Note: the PDK is modified. The flow below ran on IHP SG13G2 with a modified .lib file, in which the cells' delays, pin capacitances and power were randomly rescaled. The results are therefore not those of the original IHP SG13G2. The other PDK files (.lef, .gds, wire RC) are unchanged.

**config.mk**
```make
export PLATFORM = ihp-sg13g2
export DESIGN_NAME = batcharger_ctrl_flat
export DESIGN_NICKNAME = d
export VERILOG_FILES = /design/src/rtl/batcharger_pkg.sv /design/src/rtl/batcharger_if.sv /design/src/rtl/batcharger_setpoint.sv /design/src/rtl/batcharger_ctrl.sv /design/src/flat_wrapper.sv
export SDC_FILE = /design/constraint.sdc
export NUM_CORES = 1
export LEC_CHECK = 0
export ABC_AREA = 1
export ABC_CLOCK_PERIOD_IN_PS = 2800
export BUFFER_PORTS_ARGS = -buffer_cell sg13g2_buf_2
export CORE_ASPECT_RATIO = 1.2
export CORE_MARGIN = 24
export CORE_UTILIZATION = 45
export DETAILED_ROUTE_END_ITERATION = 12
export GPL_TIMING_DRIVEN = 0
export LIB_FILES = /design/modified/sg13g2_stdcell_typ_1p20V_25C.lib
export PLACE_DENSITY = 0.65
export SYNTH_ARGS = -nofsm -noshare
export SYNTH_HDL_FRONTEND = slang
export SYNTH_SLANG_ARGS = --single-unit
```
**constraint.sdc**
```tcl
create_clock -name clk -period 2.8 [get_ports clk]
set_clock_uncertainty 0.2 [all_clocks]
set_input_delay 0.56 -clock clk [delete_from_list [all_inputs] [get_ports clk]]
set_output_delay 0.56 -clock clk [all_outputs]
set_load 0.02 [all_outputs]
```
**src/rtl/batcharger_pkg.sv**
```systemverilog
// batcharger_pkg: charger states, fault codes and default thresholds
package batcharger_pkg;
    typedef enum logic [2:0] {S_IDLE, S_TC, S_CC, S_CV, S_DONE, S_FAULT} state_t;
    localparam logic [1:0] FC_NONE = 2'd0;
    localparam logic [1:0] FC_TEMP = 2'd1;
    localparam logic [1:0] FC_TC   = 2'd2;
    localparam logic [1:0] FC_CHG  = 2'd3;
    localparam int ADC_W_DEF      = 10;
    localparam int SEL_W_DEF      = 4;
    localparam int IUNIT_DEF      = 10;
    localparam int VCUTOFF_DEF    = 600;
    localparam int VTARGET_DEF    = 840;
    localparam int VRECHARGE_DEF  = 800;
    localparam int TEMP_MIN_DEF   = 100;
    localparam int TEMP_MAX_DEF   = 900;
    localparam int IEND_SHIFT_DEF = 4;
    localparam int END_CNT_DEF    = 4;
    localparam int TC_MAX_DEF     = 1024;
    localparam int CHG_MAX_DEF    = 65535;
endpackage

```
**src/rtl/batcharger_if.sv**
```systemverilog
// batcharger_if: ADC sample bus in, DAC setpoints and status out
interface batcharger_if #(parameter int ADC_W = batcharger_pkg::ADC_W_DEF);
    logic             sample_valid;
    logic [ADC_W-1:0] vbat_code;
    logic [ADC_W-1:0] ibat_code;
    logic [ADC_W-1:0] vtemp_code;
    logic [ADC_W-1:0] iset_code;
    logic [ADC_W-1:0] vset_code;
    logic             tc;
    logic             cc;
    logic             cv;
    logic             done;
    logic             fault;
    logic [1:0]       fault_code;
    modport master (
        output sample_valid, vbat_code, ibat_code, vtemp_code,
        input  iset_code, vset_code, tc, cc, cv, done, fault, fault_code
    );
    modport slave (
        input  sample_valid, vbat_code, ibat_code, vtemp_code,
        output iset_code, vset_code, tc, cc, cv, done, fault, fault_code
    );
endinterface

```
**src/rtl/batcharger_setpoint.sv**
```systemverilog
// batcharger_setpoint: CC, trickle and end-of-charge currents from capacity select
module batcharger_setpoint
    import batcharger_pkg::*;
#(
    parameter int ADC_W      = ADC_W_DEF,
    parameter int SEL_W      = SEL_W_DEF,
    parameter int IUNIT      = IUNIT_DEF,
    parameter int IEND_SHIFT = IEND_SHIFT_DEF
) (
    input  logic [SEL_W-1:0] sel,
    output logic [ADC_W-1:0] icc,
    output logic [ADC_W-1:0] itc,
    output logic [ADC_W-1:0] iend
);
    localparam int PW = ADC_W + SEL_W + 1;
    logic [PW-1:0] prod;
    always_comb begin
        prod = (PW'(sel) + PW'(1)) * PW'(IUNIT);
        icc  = |prod[PW-1:ADC_W] ? '1 : prod[ADC_W-1:0];
        itc  = icc >> 3;
        iend = icc >> IEND_SHIFT;
    end
endmodule

```
**src/rtl/batcharger_ctrl.sv**
```systemverilog
// batcharger_ctrl: TC/CC/CV charge FSM with recharge, temperature and timeout faults
module batcharger_ctrl
    import batcharger_pkg::*;
#(
    parameter int ADC_W      = ADC_W_DEF,
    parameter int SEL_W      = SEL_W_DEF,
    parameter int IUNIT      = IUNIT_DEF,
    parameter int VCUTOFF    = VCUTOFF_DEF,
    parameter int VTARGET    = VTARGET_DEF,
    parameter int VRECHARGE  = VRECHARGE_DEF,
    parameter int TEMP_MIN   = TEMP_MIN_DEF,
    parameter int TEMP_MAX   = TEMP_MAX_DEF,
    parameter int IEND_SHIFT = IEND_SHIFT_DEF,
    parameter int END_CNT    = END_CNT_DEF,
    parameter int TC_MAX     = TC_MAX_DEF,
    parameter int CHG_MAX    = CHG_MAX_DEF
) (
    input logic             clk,
    input logic             rst,
    input logic             en,
    input logic [SEL_W-1:0] sel,
    batcharger_if.slave     bus
);
    localparam int TCW = $clog2(TC_MAX + 1);
    localparam int CGW = $clog2(CHG_MAX + 1);
    localparam int ENW = $clog2(END_CNT + 1);
    state_t           state, state_n;
    logic [TCW-1:0]   tc_cnt, tc_cnt_n, tc_inc;
    logic [CGW-1:0]   chg_cnt, chg_cnt_n, chg_inc;
    logic [ENW-1:0]   end_cnt, end_cnt_n, end_inc;
    logic [1:0]       fc_n;
    logic [ADC_W-1:0] icc, itc, iend, iset_n, vset_n;
    logic             temp_bad, active;

    batcharger_setpoint #(
        .ADC_W(ADC_W), .SEL_W(SEL_W), .IUNIT(IUNIT), .IEND_SHIFT(IEND_SHIFT)
    ) u_setpoint (
        .sel(sel), .icc(icc), .itc(itc), .iend(iend)
    );

    always_comb begin
        tc_inc    = tc_cnt + TCW'(tc_cnt != TCW'(TC_MAX));
        chg_inc   = chg_cnt + CGW'(chg_cnt != CGW'(CHG_MAX));
        end_inc   = end_cnt + ENW'(end_cnt != ENW'(END_CNT));
        temp_bad  = bus.vtemp_code < ADC_W'(TEMP_MIN) || bus.vtemp_code > ADC_W'(TEMP_MAX);
        active    = state inside {S_TC, S_CC, S_CV};
        state_n   = state;
        tc_cnt_n  = tc_cnt;
        chg_cnt_n = chg_cnt;
        end_cnt_n = end_cnt;
        fc_n      = bus.fault_code;
        if (!en) begin
            state_n   = S_IDLE;
            tc_cnt_n  = '0;
            chg_cnt_n = '0;
            end_cnt_n = '0;
            fc_n      = FC_NONE;
        end else if (bus.sample_valid && state != S_FAULT) begin
            if (state == S_IDLE) begin
                state_n = temp_bad ? S_IDLE : (bus.vbat_code < ADC_W'(VCUTOFF) ? S_TC : S_CC);
            end else if (temp_bad) begin
                state_n = S_FAULT;
                fc_n    = FC_TEMP;
            end else begin
                chg_cnt_n = active ? chg_inc : chg_cnt;
                tc_cnt_n  = state == S_TC ? tc_inc : tc_cnt;
                end_cnt_n = (state == S_CV && bus.ibat_code <= iend) ? end_inc : '0;
                if (state == S_TC && tc_inc == TCW'(TC_MAX)) begin
                    state_n = S_FAULT;
                    fc_n    = FC_TC;
                end else if (active && chg_inc == CGW'(CHG_MAX)) begin
                    state_n = S_FAULT;
                    fc_n    = FC_CHG;
                end else if (state == S_TC && bus.vbat_code >= ADC_W'(VCUTOFF)) begin
                    state_n = S_CC;
                end else if (state == S_CC && bus.vbat_code >= ADC_W'(VTARGET)) begin
                    state_n = S_CV;
                end else if (state == S_CV && end_cnt_n == ENW'(END_CNT)) begin
                    state_n = S_DONE;
                end else if (state == S_DONE && bus.vbat_code < ADC_W'(VRECHARGE)) begin
                    state_n   = S_CC;
                    tc_cnt_n  = '0;
                    chg_cnt_n = '0;
                end
            end
        end
        iset_n = state_n == S_TC ? itc : (state_n inside {S_CC, S_CV} ? icc : '0);
        vset_n = state_n inside {S_TC, S_CC, S_CV} ? ADC_W'(VTARGET) : '0;
    end

    // iset follows sel only on a sample so a mid-charge sel change waits for the next strobe
    always_ff @(posedge clk) begin
        if (rst) begin
            state          <= S_IDLE;
            tc_cnt         <= '0;
            chg_cnt        <= '0;
            end_cnt        <= '0;
            bus.fault_code <= FC_NONE;
            bus.iset_code  <= '0;
            bus.vset_code  <= '0;
            bus.tc         <= 1'b0;
            bus.cc         <= 1'b0;
            bus.cv         <= 1'b0;
            bus.done       <= 1'b0;
            bus.fault      <= 1'b0;
        end else begin
            state          <= state_n;
            tc_cnt         <= tc_cnt_n;
            chg_cnt        <= chg_cnt_n;
            end_cnt        <= end_cnt_n;
            bus.fault_code <= fc_n;
            bus.vset_code  <= vset_n;
            bus.tc         <= state_n == S_TC;
            bus.cc         <= state_n == S_CC;
            bus.cv         <= state_n == S_CV;
            bus.done       <= state_n == S_DONE;
            bus.fault      <= state_n == S_FAULT;
            if (!en || bus.sample_valid) bus.iset_code <= iset_n;
        end
    end
endmodule

```
**src/flat_wrapper.sv**
```systemverilog
// flat-port wrapper written by rule: the top's interface ports become plain ports
module batcharger_ctrl_flat import batcharger_pkg::*;
#(
    parameter int ADC_W      = ADC_W_DEF,
    parameter int SEL_W      = SEL_W_DEF,
    parameter int IUNIT      = IUNIT_DEF,
    parameter int VCUTOFF    = VCUTOFF_DEF,
    parameter int VTARGET    = VTARGET_DEF,
    parameter int VRECHARGE  = VRECHARGE_DEF,
    parameter int TEMP_MIN   = TEMP_MIN_DEF,
    parameter int TEMP_MAX   = TEMP_MAX_DEF,
    parameter int IEND_SHIFT = IEND_SHIFT_DEF,
    parameter int END_CNT    = END_CNT_DEF,
    parameter int TC_MAX     = TC_MAX_DEF,
    parameter int CHG_MAX    = CHG_MAX_DEF
)
  (clk, rst, en, sel, bus_sample_valid, bus_vbat_code, bus_ibat_code, bus_vtemp_code, bus_iset_code, bus_vset_code, bus_tc, bus_cc, bus_cv, bus_done, bus_fault, bus_fault_code);
  batcharger_if #(.ADC_W(ADC_W)) bus_i ();
  input logic clk;
  input logic rst;
  input logic en;
  input logic [SEL_W-1:0] sel;
  input wire logic [$bits(bus_i.sample_valid)-1:0] bus_sample_valid;
  input wire logic [$bits(bus_i.vbat_code)-1:0] bus_vbat_code;
  input wire logic [$bits(bus_i.ibat_code)-1:0] bus_ibat_code;
  input wire logic [$bits(bus_i.vtemp_code)-1:0] bus_vtemp_code;
  output wire logic [$bits(bus_i.iset_code)-1:0] bus_iset_code;
  output wire logic [$bits(bus_i.vset_code)-1:0] bus_vset_code;
  output wire logic [$bits(bus_i.tc)-1:0] bus_tc;
  output wire logic [$bits(bus_i.cc)-1:0] bus_cc;
  output wire logic [$bits(bus_i.cv)-1:0] bus_cv;
  output wire logic [$bits(bus_i.done)-1:0] bus_done;
  output wire logic [$bits(bus_i.fault)-1:0] bus_fault;
  output wire logic [$bits(bus_i.fault_code)-1:0] bus_fault_code;
  assign bus_i.sample_valid = bus_sample_valid;
  assign bus_i.vbat_code = bus_vbat_code;
  assign bus_i.ibat_code = bus_ibat_code;
  assign bus_i.vtemp_code = bus_vtemp_code;
  assign bus_iset_code = bus_i.iset_code;
  assign bus_vset_code = bus_i.vset_code;
  assign bus_tc = bus_i.tc;
  assign bus_cc = bus_i.cc;
  assign bus_cv = bus_i.cv;
  assign bus_done = bus_i.done;
  assign bus_fault = bus_i.fault;
  assign bus_fault_code = bus_i.fault_code;
  batcharger_ctrl #(.ADC_W(ADC_W), .SEL_W(SEL_W), .IUNIT(IUNIT), .VCUTOFF(VCUTOFF), .VTARGET(VTARGET), .VRECHARGE(VRECHARGE), .TEMP_MIN(TEMP_MIN), .TEMP_MAX(TEMP_MAX), .IEND_SHIFT(IEND_SHIFT), .END_CNT(END_CNT), .TC_MAX(TC_MAX), .CHG_MAX(CHG_MAX)) u_core (.clk(clk), .rst(rst), .en(en), .sel(sel), .bus(bus_i));
endmodule
```
**ihp-sg13g2_excerpts/config.mk**
```make
# Some lines of ihp-sg13g2/config.mk
# The design's config.mk overrides what is set with ?=.
export DONT_USE_CELLS += \
sg13g2_lgcp_1 \
sg13g2_sighold \
sg13g2_slgcp_1 \
sg13g2_dfrbp_2
export MIN_ROUTING_LAYER    ?= Metal2
export MAX_ROUTING_LAYER    ?= Metal5
```
**ihp-sg13g2_excerpts/tech.lef**
```lef
# Some lines of ihp-sg13g2/lef/sg13g2_tech.lef
LAYER Metal2
  TYPE ROUTING ;
  DIRECTION VERTICAL ;
  PITCH 0.48 ;
  WIDTH 0.20 ;
END Metal2
LAYER Metal3
  TYPE ROUTING ;
  DIRECTION HORIZONTAL ;
  PITCH 0.42 ;
  WIDTH 0.20 ;
END Metal3
LAYER Metal4
  TYPE ROUTING ;
  DIRECTION VERTICAL ;
  PITCH 0.48 ;
  WIDTH 0.20 ;
END Metal4
LAYER Metal5
  TYPE ROUTING ;
  DIRECTION HORIZONTAL ;
  PITCH 0.42 ;
  WIDTH 0.20 ;
END Metal5
# Some lines of ihp-sg13g2/lef/sg13g2_stdcell.lef
SITE CoreSite
  CLASS CORE ;
  SIZE 0.48 BY 3.78 ;
END CoreSite
```
**ihp-sg13g2_excerpts/setRC.tcl**
```tcl
# Some lines of ihp-sg13g2/setRC.tcl
# Resistance in kohm and capacitance in pF, per um of wire. Final timing uses extracted values instead.
set_layer_rc -layer Metal2 -resistance 2.53519E-03 -capacitance 1.69121E-04
set_layer_rc -layer Metal3 -resistance 1.54329E-03 -capacitance 1.82832E-04
set_layer_rc -layer Metal4 -resistance 6.31424E-04 -capacitance 1.66454E-04
set_layer_rc -layer Metal5 -resistance 6.84051E-04 -capacitance 8.57431E-05
set_wire_rc -signal -resistance 2.07259E-03 -capacitance 1.73072E-04
set_wire_rc -clock -resistance 2.48603E-03 -capacitance 1.44812E-04
```
**ihp-sg13g2_excerpts/modified/cells.lib**
```liberty
/* Modified .lib (not the original IHP SG13G2 values) */
/* Excerpt of the modified library that the flow read. It holds, for a selection of cell families,
   the type with the most instances after synthesis of the first run. Some cells of the worst setup
   path after layout of the first run are included. Delay tables are given for some arcs of that
   path, cut to the rows and columns near its slews and loads. Further tables are examples, with
   their first few index points only. Other cells, attributes and tables are omitted. */
/* /design/modified/sg13g2_stdcell_typ_1p20V_25C.lib (modified) */
library (sg13g2_stdcell_typ_1p20V_25C) {
  delay_model : table_lookup;
  capacitive_load_unit (1,pf);
  leakage_power_unit : "1pW";
  time_unit : "1ns";
  voltage_unit : "1V";
  nom_voltage : 1.2;
  power_lut_template (POWER_7x7ds1) {
    variable_1 : input_transition_time;
    variable_2 : total_output_net_capacitance;
  }
  lu_table_template (TIMING_DELAY_7x7ds1) {
    variable_1 : input_net_transition;
    variable_2 : total_output_net_capacitance;
  }
  power_lut_template (passive_POWER_7x1ds1) {
    variable_1 : input_transition_time;
  }
  cell (sg13g2_a21oi_1) {
    area : 9.072;
    cell_leakage_power : 68.6862;
    pin (Y) {
      direction : "output";
      function : "!((A1*A2)+B1)";
      timing () {
        related_pin : "A1";
        timing_sense : negative_unate;
        timing_type : combinational;
        cell_rise (TIMING_DELAY_7x7ds1) {
          index_1 ("0.0186, 0.0966, 0.174");
          index_2 ("0.001, 0.0234");
          values ( \
            "0.0581686, 0.221592", \
            "0.0900833, 0.261841", \
            "0.107553, 0.29568" \
          );
        }
      }
    }
    pin (A1) {
      direction : "input";
      capacitance : 0.00235086;
    }
    pin (A2) {
      direction : "input";
      capacitance : 0.0023786;
    }
    pin (B1) {
      direction : "input";
      capacitance : 0.00224507;
    }
  }
  cell (sg13g2_and2_1) {
    area : 9.072;
    cell_leakage_power : 156.875;
    pin (X) {
      direction : "output";
      function : "(A*B)";
    }
    pin (A) {
      direction : "input";
      capacitance : 0.00277139;
    }
    pin (B) {
      direction : "input";
      capacitance : 0.00276437;
    }
  }
  cell (sg13g2_and3_1) {
    area : 12.7008;
    pin (X) {
      direction : "output";
      function : "(A*B*C)";
      timing () {
        related_pin : "A";
        timing_sense : positive_unate;
        timing_type : combinational;
        cell_rise (TIMING_DELAY_7x7ds1) {
          index_1 ("0.0186, 0.0966, 0.174, 0.3294");
          index_2 ("0.001, 0.0234, 0.039");
          values ( \
            "0.0782133, 0.143992, 0.18224", \
            "0.105879, 0.172102, 0.2106", \
            "0.126019, 0.193577, 0.232094", \
            "0.155255, 0.224828, 0.263418" \
          );
        }
      }
    }
    pin (A) {
      direction : "input";
      capacitance : 0.00276393;
    }
    pin (B) {
      direction : "input";
      capacitance : 0.00274071;
    }
    pin (C) {
      direction : "input";
      capacitance : 0.0027495;
    }
  }
  cell (sg13g2_buf_1) {
    area : 7.2576;
    cell_leakage_power : 70.6029;
    pin (X) {
      direction : "output";
      function : "A";
      timing () {
        related_pin : "A";
        timing_sense : positive_unate;
        timing_type : combinational;
        cell_rise (TIMING_DELAY_7x7ds1) {
          index_1 ("0.0186, 0.0966");
          index_2 ("0.039, 0.0648, 0.108");
          values ( \
            "0.200203, 0.290832, 0.442221", \
            "0.243023, 0.333509, 0.48513" \
          );
        }
      }
    }
    pin (A) {
      direction : "input";
      capacitance : 0.00196915;
    }
  }
  cell (sg13g2_dfrbpq_1) {
    area : 48.9888;
    cell_leakage_power : 423.728;
    pin (Q) {
      direction : "output";
      function : "IQ";
      timing () {
        related_pin : "CLK";
        timing_sense : non_unate;
        timing_type : rising_edge;
        cell_rise (TIMING_DELAY_7x7ds1) {
          index_1 ("0.0186, 0.0966");
          index_2 ("0.001, 0.0234, 0.039");
          values ( \
            "0.157875, 0.223772, 0.267521", \
            "0.195822, 0.262299, 0.306165" \
          );
        }
      }
    }
    pin (CLK) {
      direction : "input";
      capacitance : 0.00324053;
      internal_power () {
        rise_power (passive_POWER_7x1ds1) {
          index_1 ("0.0186, 0.0966");
          values ( \
            "0.0122619, 0.0118332" \
          );
        }
      }
    }
    pin (D) {
      direction : "input";
      capacitance : 0.00166096;
    }
    pin (RESET_B) {
      direction : "input";
      capacitance : 0.00595139;
    }
    ff (IQ,IQN) {
      clear : "RESET_B'";
      clocked_on : "CLK";
      next_state : "D";
    }
  }
  cell (sg13g2_inv_1) {
    area : 5.4432;
    cell_leakage_power : 61.1131;
    pin (Y) {
      direction : "output";
      function : "!(A)";
    }
    pin (A) {
      direction : "input";
      capacitance : 0.00283878;
    }
  }
  cell (sg13g2_inv_4) {
    area : 10.8864;
    pin (Y) {
      direction : "output";
      function : "!(A)";
      timing () {
        related_pin : "A";
        timing_sense : negative_unate;
        timing_type : combinational;
        cell_fall (TIMING_DELAY_7x7ds1) {
          index_1 ("0.174, 0.3294, 0.6408");
          index_2 ("0.001, 0.0936");
          values ( \
            "0.0455246, 0.172855", \
            "0.0568345, 0.230799", \
            "0.0721519, 0.316194" \
          );
        }
      }
    }
    pin (A) {
      direction : "input";
      capacitance : 0.0111089;
    }
  }
  cell (sg13g2_nand2_1) {
    area : 7.2576;
    cell_leakage_power : 77.1833;
    pin (Y) {
      direction : "output";
      function : "!(A*B)";
      timing () {
        related_pin : "A";
        timing_sense : negative_unate;
        timing_type : combinational;
        cell_fall (TIMING_DELAY_7x7ds1) {
          index_1 ("0.0186, 0.0966, 0.174");
          index_2 ("0.001, 0.0234, 0.039");
          values ( \
            "0.0319583, 0.131591, 0.199156", \
            "0.0561071, 0.175535, 0.243988", \
            "0.0697191, 0.21327, 0.286401" \
          );
        }
      }
      internal_power () {
        related_pin : "B";
        rise_power (POWER_7x7ds1) {
          index_1 ("0.0186, 0.0966, 0.174");
          index_2 ("0.001, 0.0234, 0.039");
          values ( \
            "0.00164961, 0.00177438, 0.00175351", \
            "0.0015206, 0.00165926, 0.00166365", \
            "0.00161898, 0.00160711, 0.00163849" \
          );
        }
      }
    }
    pin (A) {
      direction : "input";
      capacitance : 0.00225103;
    }
    pin (B) {
      direction : "input";
      capacitance : 0.00232293;
    }
  }
  cell (sg13g2_nor2_1) {
    area : 7.2576;
    cell_leakage_power : 87.0697;
    pin (Y) {
      direction : "output";
      function : "!(A+B)";
      internal_power () {
        related_pin : "B";
        rise_power (POWER_7x7ds1) {
          index_1 ("0.0186, 0.0966, 0.174");
          index_2 ("0.001, 0.0234, 0.039");
          values ( \
            "0.00313466, 0.00372097, 0.00372449", \
            "0.0030176, 0.00336552, 0.00341536", \
            "0.00323384, 0.00333448, 0.0033612" \
          );
        }
      }
    }
    pin (A) {
      direction : "input";
      capacitance : 0.00279743;
    }
    pin (B) {
      direction : "input";
      capacitance : 0.00268554;
    }
  }
  cell (sg13g2_nor2b_1) {
    area : 9.072;
    pin (Y) {
      direction : "output";
      function : "!(A+!B_N)";
      timing () {
        related_pin : "A";
        timing_sense : negative_unate;
        timing_type : combinational;
        cell_rise (TIMING_DELAY_7x7ds1) {
          index_1 ("0.0186, 0.0966, 0.174, 0.3294");
          index_2 ("0.001, 0.0234, 0.039");
          values ( \
            "0.0363817, 0.173131, 0.266004", \
            "0.0600017, 0.209461, 0.302452", \
            "0.0727348, 0.243906, 0.338364", \
            "0.090102, 0.30384, 0.407915" \
          );
        }
      }
    }
    pin (A) {
      direction : "input";
      capacitance : 0.0026896;
    }
    pin (B_N) {
      direction : "input";
      capacitance : 0.00208466;
    }
  }
  cell (sg13g2_o21ai_1) {
    area : 9.072;
    cell_leakage_power : 113.976;
    pin (Y) {
      direction : "output";
      function : "!((A1+A2)*B1)";
      timing () {
        related_pin : "A1";
        timing_sense : negative_unate;
        timing_type : combinational;
        cell_rise (TIMING_DELAY_7x7ds1) {
          index_1 ("0.0186, 0.0966, 0.174");
          index_2 ("0.001, 0.0234, 0.039");
          values ( \
            "0.0675099, 0.225863, 0.334294", \
            "0.0963018, 0.258592, 0.367309", \
            "0.115023, 0.286603, 0.395717" \
          );
        }
      }
    }
    pin (A1) {
      direction : "input";
      capacitance : 0.00286582;
    }
    pin (A2) {
      direction : "input";
      capacitance : 0.00283951;
    }
    pin (B1) {
      direction : "input";
      capacitance : 0.00272819;
    }
  }
  cell (sg13g2_or4_1) {
    area : 14.5152;
    cell_leakage_power : 145.208;
    pin (X) {
      direction : "output";
      function : "(A+B+C+D)";
      timing () {
        related_pin : "A";
        timing_sense : positive_unate;
        timing_type : combinational;
        cell_rise (TIMING_DELAY_7x7ds1) {
          index_1 ("0.0186, 0.0966");
          index_2 ("0.001, 0.0234, 0.039");
          values ( \
            "0.0776825, 0.15777, 0.208582", \
            "0.127224, 0.207136, 0.257966" \
          );
        }
      }
    }
    pin (A) {
      direction : "input";
      capacitance : 0.00256197;
    }
    pin (B) {
      direction : "input";
      capacitance : 0.00247218;
    }
    pin (C) {
      direction : "input";
      capacitance : 0.00243975;
    }
    pin (D) {
      direction : "input";
      capacitance : 0.00235847;
    }
  }
  cell (sg13g2_tiehi) {
    area : 7.2576;
    cell_leakage_power : 36.5816;
    pin (L_HI) {
      direction : "output";
      function : "1";
    }
  }
  cell (sg13g2_xnor2_1) {
    area : 14.5152;
    cell_leakage_power : 163.604;
    pin (Y) {
      direction : "output";
      function : "!(A^B)";
      timing () {
        related_pin : "A";
        timing_sense : non_unate;
        timing_type : combinational;
        cell_rise (TIMING_DELAY_7x7ds1) {
          index_1 ("0.0186, 0.0966");
          index_2 ("0.001, 0.0234, 0.039");
          values ( \
            "0.0500444, 0.171502, 0.254239", \
            "0.0753828, 0.201096, 0.284169" \
          );
        }
      }
    }
    pin (A) {
      direction : "input";
      capacitance : 0.00528448;
    }
    pin (B) {
      direction : "input";
      capacitance : 0.00478301;
    }
  }
}
```
The following results are with the modified .lib, not the original.
* The excerpt's cells in the synthesized netlist of the first run
** Instances and area
- nand2_1 :: number 77, area of all instances 558.8 um^2
- nor2_1 :: number 72, area of all instances 522.5 um^2
- inv_1 :: number 59, area of all instances 321.1 um^2
- dfrbpq_1 :: number 49, area of all instances 2400.5 um^2
- a21oi_1 :: number 25, area of all instances 226.8 um^2
- o21ai_1 :: number 21, area of all instances 190.5 um^2
- buf_1 :: number 16, area of all instances 116.1 um^2
- xnor2_1 :: number 13, area of all instances 188.7 um^2
- nor2b_1 :: number 10, area of all instances 90.7 um^2
- and2_1 :: number 6, area of all instances 54.4 um^2
- and3_1 :: number 3, area of all instances 38.1 um^2
- or4_1 :: number 1, area of all instances 14.5 um^2
- inv_4 :: number 1, area of all instances 10.9 um^2
- tiehi :: number 1, area of all instances 7.3 um^2
- types not in the excerpt (17) :: number 114, area of all instances 1175.3 um^2
- total :: number 468, area of all instances 5916.3 um^2

* Slew, load and delay along the final worst setup path of the first run
Loads are pin plus wire capacitance. Wire resistance can move a delay away from a plain table lookup.
** Launch
- Kind :: input to register
- Arrival at the input port :: 0.5600 ns
** Arcs
- buf_2 :: arc A->X, edges fall->fall, wire delay to the input 0.0001 ns, input transition 0.0002 ns, fanout 2, load 0.0067 pF, arc delay 0.0757 ns, arrival at the output 0.6358 ns
- nor4_1 :: arc A->Y, edges fall->rise, wire delay to the input 0.0000 ns, input transition 0.0288 ns, fanout 1, load 0.0042 pF, arc delay 0.1614 ns, arrival at the output 0.7973 ns
- nand2_1 :: arc A->Y, edges rise->fall, wire delay to the input 0.0000 ns, input transition 0.1333 ns, fanout 1, load 0.0041 pF, arc delay 0.0806 ns, arrival at the output 0.8779 ns
- nand4_1 :: arc A->Y, edges fall->rise, wire delay to the input 0.0000 ns, input transition 0.0577 ns, fanout 1, load 0.0036 pF, arc delay 0.0513 ns, arrival at the output 0.9293 ns
- nand2_1 :: arc A->Y, edges rise->fall, wire delay to the input 0.0000 ns, input transition 0.0433 ns, fanout 3, load 0.0188 pF, arc delay 0.1235 ns, arrival at the output 1.0528 ns
- nor2_1 :: arc B->Y, edges fall->rise, wire delay to the input 0.0004 ns, input transition 0.1256 ns, fanout 1, load 0.0029 pF, arc delay 0.0783 ns, arrival at the output 1.1315 ns
- buf_2 :: arc A->X, edges rise->rise, wire delay to the input 0.0000 ns, input transition 0.0636 ns, fanout 3, load 0.0102 pF, arc delay 0.1157 ns, arrival at the output 1.2472 ns
- buf_1 :: arc A->X, edges rise->rise, wire delay to the input 0.0001 ns, input transition 0.0421 ns, fanout 8, load 0.0392 pF, arc delay 0.2133 ns, arrival at the output 1.4607 ns
- inv_4 :: arc A->Y, edges rise->fall, wire delay to the input 0.0005 ns, input transition 0.2076 ns, fanout 7, load 0.0338 pF, arc delay 0.0962 ns, arrival at the output 1.5574 ns
- nor2_2 :: arc B->Y, edges fall->rise, wire delay to the input 0.0008 ns, input transition 0.0714 ns, fanout 8, load 0.0372 pF, arc delay 0.1679 ns, arrival at the output 1.7260 ns
- inv_2 :: arc A->Y, edges rise->fall, wire delay to the input 0.0004 ns, input transition 0.1734 ns, fanout 4, load 0.0209 pF, arc delay 0.1022 ns, arrival at the output 1.8286 ns
- nor2_1 :: arc B->Y, edges fall->rise, wire delay to the input 0.0001 ns, input transition 0.0750 ns, fanout 3, load 0.0126 pF, arc delay 0.1290 ns, arrival at the output 1.9578 ns
- and3_1 :: arc A->X, edges rise->rise, wire delay to the input 0.0001 ns, input transition 0.1308 ns, fanout 3, load 0.0096 pF, arc delay 0.1404 ns, arrival at the output 2.0984 ns
- nand2_1 :: arc A->Y, edges rise->fall, wire delay to the input 0.0001 ns, input transition 0.0499 ns, fanout 4, load 0.0144 pF, arc delay 0.1058 ns, arrival at the output 2.2042 ns
- nor2b_1 :: arc A->Y, edges fall->rise, wire delay to the input 0.0001 ns, input transition 0.1002 ns, fanout 2, load 0.0070 pF, arc delay 0.1008 ns, arrival at the output 2.3051 ns
- nor2_1 :: arc B->Y, edges rise->fall, wire delay to the input 0.0001 ns, input transition 0.0885 ns, fanout 1, load 0.0034 pF, arc delay 0.0504 ns, arrival at the output 2.3555 ns
- nor3_1 :: arc C->Y, edges fall->rise, wire delay to the input 0.0000 ns, input transition 0.0320 ns, fanout 1, load 0.0037 pF, arc delay 0.0865 ns, arrival at the output 2.4420 ns
** At the end point
- Arrival :: 2.4421 ns
- Data required time :: 2.7636 ns
- Setup slack :: 0.3215 ns

The following results are with the modified .lib, not the original.
==> results of run 1 <==
per-layer routing:
layer	GRT usage (%)	up-vias	part of all wire (%)
Metal3	8.155	53	36
Metal2	16.97	1311	61
Metal4	0.2705	2	2.9
Metal1	-	1727	-
Metal5	0	-	0.053
where the power goes:
group	switching [W]	internal, W
registers	0.00000376	0.00106
clock network	0.000175	0.000266
logic	0.0000819	0.0000667
total	0.000261	0.00139
area by class of cell:
class / count / area share [%]
sequential: 49 / 33.87
timing repair buffer: 61 / 7.604
clock buffer: 16 / 3.277
tie: 57 / 5.837
buffer: 23 / 2.919
multi-input combinational: 331 / 41.50
inverter: 63 / 4.992
worst register-to-register path: stages (launching register included):
cell,delay [ns]
dfrbpq_1,0.19
buf_4,0.11
buf_1,0.17
nor3_1,0.11
nor2_2,0.09
inv_1,0.05
nor2_1,0.06
buf_2,0.12
buf_1,0.21
inv_4,0.10
nor2_2,0.17
inv_2,0.10
nor2_1,0.13
and3_1,0.14
nand2_1,0.11
nor2b_1,0.10
nor2_1,0.05
nor3_1,0.09
cells by family after synthesis:
group                  count (synthesis)  synth area share [%]
AO/OA/AOI/OAI                         58                 9.316
other                                  2                0.2453
XOR/XNOR                              16                 3.925
AND/OR/NAND/NOR                      257                 36.46
buffers and inverters                 86                 9.476
flip-flops                            49                 40.57
metrics by stage:
stage	util, %	std cells
floorplan	-	523
global placement	53.70	576
detailed placement	54.16	584
global route	55.99	600
CTS	55.99	600
finish	55.99	600
cell usage in the layout (no fill, tap or decap), drive strengths merged, types with 5 or more instances in the layout:
cell	synthesis	routed
a21oi	25	25
a22oi	11	11
and2	6	6
buf	23	100
dfrbpq	49	49
inv	63	63
nand2	84	84
nand2b	6	6
nand3	23	23
nand4	6	6
nor2	80	80
nor2b	15	15
nor3	26	26
nor4	5	5
o21ai	21	21
tiehi	1	49
tielo	1	8
xnor2	13	13
flip-flops by register name, summed over array words and instances, names as in the netlist:
signal                 count
u_core.end_cnt             3
u_core.chg_cnt            16
u_core.tc_cnt             11
u_core.bus.cc              1
u_core.bus.fault_code      2
u_core.bus.cv              1
u_core.bus.done            1
u_core.state               3
u_core.bus.iset_code       8
u_core.bus.vset_code       1
u_core.bus.fault           1
u_core.bus.tc              1
worst max path at each step:
stage,endpoint,slack [ns],depth (start not counted)
after global placement,u_core.bus.iset_code[0],0.17,23
after global routing,u_core.chg_cnt[6],0.05,17
after CTS,u_core.chg_cnt[5],0.36,17
final,u_core.chg_cnt[5],0.32,17
after detailed placement,u_core.chg_cnt[5],0.03,17
after floorplan,u_core.bus.iset_code[0],0.60,22
==> run metrics, run 1 <==
HPWL Detailed 9551 um; layout cell share with drive strength beyond 1 16.83%; H-tree lvl count 3; post-synth top area share 40.57%; slowest stage delay, CP about 0.21 ns; Setup violations, final 0; type of the worst setup path in2reg; Critical Path AT 2.44 ns; Reg area between 2000 and 2500 sq um; Multi-input gate area 2941 sq um; Ports 65; reg2reg setup slack 0.37 ns; Yosys reg bits 49; Cell Pwr Density between 200 and 250 nW/um^2; postcts setup bufs 0; CP Cell Sequence buf_2 -> nor4_1 -> nand2_1 -> nand4_1 -> nand2_1 -> nor2_1 -> buf_2 -> buf_1 -> inv_4 -> nor2_2 -> inv_2 -> nor2_1 -> and3_1 -> nand2_1 -> nor2b_1 -> nor2_1 -> nor3_1; Gate Count Post-Synth 468; antenna-violating nets left 0; antenna diode count 0; status finished, final reports clean; delay-heaviest family, CP simple AND/OR/NAND/NOR gates; worst r2r src u_core.state[2]; most frequent cell after synthesis nand2_1; CP Launch Type input pin; Register-to-Register Path Depth 17; hold_buf cts 0; Clock transition at path regs 0.07 ns; full die area 26510 sq um; CTS sink count 49; worst min-delay path category reg2reg; hold depth 2; DRC 0; Pleak between 200 and 250 nW; final WL about 11000 um; Critical Path RT between 2 and 3 ns; worst slew pin tran roughly 0.32 ns; Final Hold Vio Count 0; first-pass GRT wire length 18810 um; Metal4 wire length 335 um; leading area contributor after synthesis dfrbpq_1; fin crit share 88.52%; largest net degree at the start of global routing 9; setup_tns 0 ns; register area share after synthesis 40.57%; CP Max Fanout 8; final instance area 7087 sq um; slew margin rel. 87.38%; mapped cell area slightly below 6000 sq um; fillcell total 746; main area contributors after synthesis dfrbpq_1 (41%), nand2_1 (9.4%), nor2_1 (8.8%), inv_1 (5.4%), a21oi_1 (3.8%); Final Total Pwr 0.001650 W; maxcap violations 0; CP endpoint kind flip-flop; die width 152.7 um; worst path bufs/invs 5; # port buffers 53; final slew viol count 0; initial antenna violation count 0; CORE AREA 12660 sq um; CP startpoint bus_vtemp_code[4]; # nets final 633; CTS-repair resized insts 0; clock period minus worst slack 2.478 ns; RR Endpoint u_core.chg_cnt[5]; unrepaired setup endpoints after global routing false; Hold Slack about 0.12 ns; starting density of the core between 40% and 50%; wl on Metal2 6924 um; Rows 32; Primary FF master, synth dfrbpq_1; All-Layer GR Usage roughly 6%; die height 173.6 um; Synth cell types 31; CTS Buf Count 9; end point of the worst hold path u_core.bus.iset_code[0]; TritonCTS clock tree done; vias in the first global route around 3k; DRT iter0 DRCs 147; GPL Wtd Cong between 0.4 and 0.5; Skew-Pair Late Insertion Delay 0.30 ns; tap cells 0; clk root buf buf_4; placed instance area 6855 sq um; pre-CTS setup slack 0.03343 ns; yosys warns 1; clk buf depth 2; max frequency 403.5 MHz; max-fanout violation count 0; Post-synth top cells nand2_1 (77), nor2_1 (72), inv_1 (59); worst vdd ir 0.001695 V; Avg WL per Cell 19.04 um; Via density 5.155; critical path's slowest cell buf_1; syn avg cell area 12.64 sq um; Detailed Routing Iterations Pass 1 4; via count 3093; post-synthesis to final-layout area growth 19.78%; routed wire length on Metal3 4154 um; PnR worst setup slack 0.3215 ns; HP Start u_core.bus.iset_code[0]; GRT overflow 0
No activity file was read; power rests on OpenSTA's default activity.
==> run 2: changes to the inputs <==
--- a/config.mk
+++ b/config.mk
@@ -10,11 +10,11 @@
 export BUFFER_PORTS_ARGS = -buffer_cell sg13g2_buf_2
 export CORE_ASPECT_RATIO = 1.2
 export CORE_MARGIN = 24
-export CORE_UTILIZATION = 45
+export CORE_UTILIZATION = 57
 export DETAILED_ROUTE_END_ITERATION = 12
 export GPL_TIMING_DRIVEN = 0
 export LIB_FILES = /design/modified/sg13g2_stdcell_typ_1p20V_25C.lib
-export PLACE_DENSITY = 0.65
+export PLACE_DENSITY = 0.89
 export SYNTH_ARGS = -nofsm -noshare
 export SYNTH_HDL_FRONTEND = slang
 export SYNTH_SLANG_ARGS = --single-unit
The following results are with the modified .lib, not the original.
==> run 2 against run 1 <==
Routed wire length grew 5.7%. Critical endpoint is now u_core.chg_cnt[6]. Die area shrank 15%. Via count grew 2.2%.
==> run metrics, run 2 (synthesis results as in run 1) <==
CTS sink count 49 (unchanged); pre-CTS setup slack -0.02049 ns (-0.05391 ns); Skew-Pair Late Insertion Delay 0.30 ns (about the same); H-tree lvl count 3 (unchanged); clk buf depth 2 (unchanged); Critical Path RT 2.77 ns (about the same); reg2reg setup slack 0.40 ns (+0.03 ns); maxcap violations 0 (unchanged); HPWL Detailed 10080 um (+5.5%); PnR worst setup slack 0.3821 ns (+0.06061 ns); Final Hold Vio Count 0 (unchanged); TritonCTS clock tree done; delay-heaviest family, CP simple AND/OR/NAND/NOR gates; max FFs per register 16 (unchanged); GRT overflow 0 (unchanged); Cell Pwr Density 232.7 nW/um^2 (about the same); CP Max Fanout 8 (unchanged); die height 159.6 um (-8.1%); # port buffers 53 (unchanged); CP startpoint bus_vtemp_code[4]; CTS Buf Count 9 (unchanged); Detailed Routing Iterations Pass 1 4 (unchanged); fin crit share 86.35% (-2.2 points); slowest stage delay, CP 0.17 ns (-0.04 ns); post-synthesis to final-layout area growth 19.81% (about the same); Clock transition at path regs 0.07 ns (about the same); CORE AREA 9805 sq um (-23%); Final Total Pwr 0.001650 W (about the same); Ports 65 (unchanged); slew margin rel. 85.34% (-2.0 points); status finished, final reports clean; starting density of the core 60.34% (+14 points); DRT iter0 DRCs 238 (+62%); unrepaired setup endpoints after global routing false; Hold Slack 0.1244 ns (+0.002736 ns); worst r2r src u_core.state[2]; All-Layer GR Usage 7.576% (+1.5 points); worst vdd ir 0.005679 V (+240%); antenna-violating nets left 0 (unchanged); worst slew pin tran 0.3675 ns (+0.05112 ns); Rows 28 (-13%); vias in the first global route 3068 (+0.79%); most frequent cells in the layout nand2_1 (77), nor2_1 (72), inv_1 (59); via count 3162 (+2.2%); RR Endpoint u_core.chg_cnt[6]; first-pass GRT wire length 19480 um (+3.5%); Setup violations, final 0 (unchanged); placed instance area 6855 sq um (unchanged); critical path's slowest cell buf_2; final instance area 7089 sq um (about the same); die width 141.0 um (-7.6%); final slew viol count 0 (unchanged); max frequency 413.6 MHz (+2.5%); initial antenna violation count 0 (unchanged); max-fanout violation count 0 (unchanged); HP Start u_core.bus.iset_code[0]; hold depth 2 (unchanged); DRC 0 (unchanged); worst path bufs/invs 5 (unchanged); layout cell share with drive strength beyond 1 17.00% (+0.17 points); GPL Wtd Cong 0.5165 (+3.5%); # nets final 633 (unchanged); commonest non-fill, non-tap cell in the layout nand2_1; end point of the worst hold path u_core.bus.iset_code[0]; CP Cell Sequence buf_2 -> nor4_1 -> nand2_1 -> nand4_1 -> nand2_1 -> nor2_1 -> buf_2 -> buf_2 -> inv_4 -> nor2_2 -> inv_2 -> nor2_1 -> and3_1 -> nand2_1 -> nor2_1 -> o21ai_1 -> a21oi_1; CP endpoint kind flip-flop; biggest regs u_core.chg_cnt: 16 flops, u_core.tc_cnt: 11 flops, u_core.bus.iset_code: 8 flops; Via density 5.270 (+2.2%); Critical Path AT 2.39 ns (-0.05 ns); clk root buf buf_4; clock period minus worst slack 2.418 ns (-0.06061 ns); type of the worst setup path in2reg; worst min-delay path category reg2reg; Register-to-Register Path Depth 17 (unchanged); Top reg by flops u_core.chg_cnt; CP Launch Type input pin; antenna diode count 0 (unchanged); tap cells 0 (unchanged); Avg WL per Cell 20.11 um (+5.7%); full die area 22510 sq um (-15%); final WL 12070 um (+5.7%); Pleak 141.4 nW (-43%); largest net degree at the start of global routing 9 (unchanged)
run 2: cell count changes in the layout (fill, tap and decap cells not counted):
| cell | change |
|---|---|
| buf_2 | +1 |
| buf_1 | -1 |
run 2: area by class of cell:
type,instances,area (sq um)
Buffer,23,206.8
Clock buffer,16,232.2
Fill cell,496,2716
Inverter,63,353.8
Multi-Input combinational cell,331,2941
Sequential cell,49,2400
Tie cell,57,413.7
Timing Repair Buffer,61,540.7
run 2: power breakdown:
part / internal, W / switching (W)
clock: 0.000266 / 0.000172
sequential: 0.00106 / 0.00000392
combinational: 0.0000669 / 0.0000850
run 2: worst min-delay path, cell delays in order (launching register included):
cell and delay [ns]:
dfrbpq_1 0.20, nand3_1 0.05, nand2_2 0.05
run 2: stage by stage:
stage | TNS [ns] | cells | utilization [%]
after global placement | 0 | 576 | 69.32
after detailed placement | -0.04003 | 584 | 69.91
after floorplan | 0 | 523 | -
after global routing | 0 | 600 | 72.30
final | 0 | 600 | 72.30
after CTS | 0 | 600 | 72.28
run 2: worst max path at each step:
stage                                    endpoint  cells past startpoint
final                           u_core.chg_cnt[6]                     17
after global routing            u_core.chg_cnt[5]                     17
after CTS                       u_core.chg_cnt[5]                     17
after detailed placement        u_core.chg_cnt[5]                     17
after global placement    u_core.bus.iset_code[2]                     23
after floorplan           u_core.bus.iset_code[0]                     22
run 2: repair_timing:
action | CTS | global route
setup buffers | 0 | 0
hold buffers | 0 | 0
resized for setup | 0 | 1
setup endpoints to repair | 0 | 2
hold endpoints to repair | 0 | 0
run 2: routing by layer:
layer	share of wire (%)	vias to the layer above	global-route usage [%]	routed length, um
Metal1	-	1729	-	-
Metal5	0.32	-	0	39
Metal2	61	1326	22.01	7305
Metal4	4.8	4	0.3023	584
Metal3	34	103	9.409	4138
==> run 3: changes to the inputs <==
--- a/config.mk
+++ b/config.mk
@@ -12,7 +12,7 @@
 export CORE_MARGIN = 24
 export CORE_UTILIZATION = 57
 export DETAILED_ROUTE_END_ITERATION = 12
-export GPL_TIMING_DRIVEN = 0
+export GPL_TIMING_DRIVEN = 1
 export LIB_FILES = /design/modified/sg13g2_stdcell_typ_1p20V_25C.lib
 export PLACE_DENSITY = 0.89
 export SYNTH_ARGS = -nofsm -noshare
The following results are with the modified .lib, not the original.
==> run 3 against run 2 <==
Combinational power decreased by 5%. Cell area decreased by 2.6%. Global-route usage decreased by 0.39 points. Final cell count decreased by 3.3%. Setup slack got worse by 0.14 ns. Non-clock buffer count decreased by 20. Fmax decreased by 5.5%. Routed wire length decreased by 3.6%. Via count decreased by 0.70%. Utilization decreased by 1.9 points. Largest power group unchanged.
==> run metrics, run 3 (synthesis results as in run 1) <==
HPWL Detailed 9669 um (-4.1%); # nets final 613 (-3.2%); Critical Path AT 2.54 ns (+0.15 ns); status finished, final reports clean; starting density of the core 60.34% (unchanged); Switch Pwr 0.0002578 W (-1.0%); Hold Slack 0.1205 ns (-0.003869 ns); CTS sink count 49 (unchanged); H-tree lvl count 3 (unchanged); full die area 22510 sq um (unchanged); DRC 0 (unchanged); All-Layer GR Usage 7.184% (-0.39 points); wl on Metal2 7051 um (-3.5%); Critical Path RT 2.79 ns (+0.02 ns); type of the worst setup path reg2reg; antenna diode count 0 (unchanged); most frequent cells in the layout nand2_1 (77), nor2_1 (72), inv_1 (59); CORE AREA 9805 sq um (unchanged); slew margin rel. 86.77% (+1.4 points); biggest regs u_core.chg_cnt: 16 flops, u_core.tc_cnt: 11 flops, u_core.bus.iset_code: 8 flops; die height 159.6 um (unchanged); worst vdd ir 0.001742 V (-69%); Final Hold Vio Count 0 (unchanged); Metal4 wire length 607 um (+3.9%); Clock transition at path regs 0.07 ns (about the same); final slew viol count 0 (unchanged); antenna-violating nets left 0 (unchanged); initial antenna violation count 0 (unchanged); via count 3140 (-0.70%); GRT overflow 0 (unchanged); Pleak 147.8 nW (+4.5%); Switching Fraction 15.72% (-0.073 points); max-fanout violation count 0 (unchanged); CTS-repair resized insts 0 (unchanged); Comb pwr share 8.8% (-0.4 points); Cell Pwr Density 237.6 nW/um^2 (+2.1%); GPL Wtd Cong 0.5124 (-0.79%); CP endpoint kind flip-flop; layout cell share with drive strength beyond 1 16.38% (-0.62 points); fin crit share 91.38% (+5.0 points); Rows 28 (unchanged); largest net degree at the start of global routing 9 (unchanged); Seq pwr share 64.7% (+0.4 points); unrepaired setup endpoints after global routing false; hold_buf cts 0 (unchanged); Setup violations, final 0 (unchanged); # port buffers 53 (unchanged); clock period minus worst slack 2.559 ns (+0.1407 ns); commonest non-fill, non-tap cell in the layout nand2_1; clk buf depth 2 (unchanged); post-synthesis to final-layout area growth 16.68%; vias in the first global route 3029 (-1.3%); die width 141.0 um (unchanged); fillcell total 493 (-0.60%); Top reg by flops u_core.chg_cnt; first-pass GRT wire length 18520 um (-4.9%); Skew-Pair Late Insertion Delay 0.30 ns (about the same); Detailed Routing Iterations Pass 1 4 (unchanged); setup_tns 0 ns (unchanged); worst min-delay path category reg2reg; maxcap violations 0 (unchanged); internal power 0.001382 W (-0.49%); max FFs per register 16 (unchanged); Ports 65 (unchanged); CTS Buf Count 9 (unchanged); CP Max Fanout 5 (-3); max frequency 390.8 MHz (-5.5%); tap cells 0 (unchanged); CP Launch Type flip-flop; routed wire length on Metal3 3979 um (-3.8%); Via density 5.414 (+2.7%); postcts setup bufs 0 (unchanged); clk root buf buf_4; worst slew pin tran 0.3318 ns (-0.03569 ns); DRT iter0 DRCs 250 (+5.0%); Avg WL per Cell 20.07 um (-0.23%); Clock power frac 26.6% (about the same); TritonCTS clock tree done; final WL 11640 um (-3.6%)
[run 3: cell count changes in the layout (fill, tap and decap cells not counted), sizes merged]
cell / before / now
buf: 100 / 80
[run 3: worst paths after layout]
kind | depth (start not counted) | slack [ns] | from | endpoint
setup / recovery | 16 | 0.24 | u_core.chg_cnt[4] | u_core.bus.iset_code[0]
hold / removal | 2 | 0.12 | u_core.chg_cnt[5] | u_core.chg_cnt[5]
setup reg to reg | 16 | 0.24 | u_core.chg_cnt[4] | u_core.bus.iset_code[0]
hold reg to reg | 2 | 0.12 | u_core.chg_cnt[5] | u_core.chg_cnt[5]
[run 3: power groups by stage]
stage / Combinational (W) / Clock [W] / Sequential (W)
after floorplan: 0.0000900 / 0 / 0.00108
after global placement: 0.000134 / 0 / 0.00108
after detailed placement: 0.000141 / 0 / 0.00108
after CTS: 0.000141 / 0.000448 / 0.00106
after global routing: 0.000160 / 0.000477 / 0.00106
final: 0.000144 / 0.000436 / 0.00106
[run 3: final cells by class]
type / count / area (sq um) / share of cell area (%)
Inverter: 63 / 353.8 / 5.125
Sequential cell: 49 / 2400 / 34.77
Multi-Input combinational cell: 331 / 2941 / 42.60
Timing Repair Buffer: 64 / 562.5 / 8.147
Tie cell: 57 / 413.7 / 5.992
Clock buffer: 16 / 232.2 / 3.364
[run 3: per-stage QoR]
step           std cells  setup slack [ns]  power, W  utilization, %  cell area [sq um]
4_1_cts              580            0.2611  0.001649           70.41               6904
3_5_place_dp         564           0.01188  0.001222           68.04               6672
6_report             580            0.2414  0.001640           70.41               6904
5_1_grt              580          0.008259  0.001695           70.41               6904
2_1_floorplan        523            0.6034  0.001175               -               6316
3_3_place_gp         564            0.1989  0.001215           68.04               6672
[run 3: routing by layer]
metal | part of all wire [%] | vias to the layer above | track usage [%]
Metal5 | 0 | - | 0
Metal4 | 5.2 | 0 | 0.2418
Metal3 | 34 | 110 | 8.824
Metal2 | 61 | 1342 | 21.04
Metal1 | - | 1688 | -
[run 3: worst max-delay path, stage by stage, from the launching register on]
cell,delay [ns]
dfrbpq_1,0.21
nand2_1,0.11
nor3_1,0.18
nand4_1,0.26
nor3_1,0.17
xor2_1,0.10
nand2_1,0.07
nor2_1,0.05
nor3_2,0.15
inv_2,0.06
nand2_2,0.05
nand3_1,0.24
nand2_2,0.08
nand3_1,0.31
nor2_2,0.13
nand2_2,0.07
nand2_2,0.03
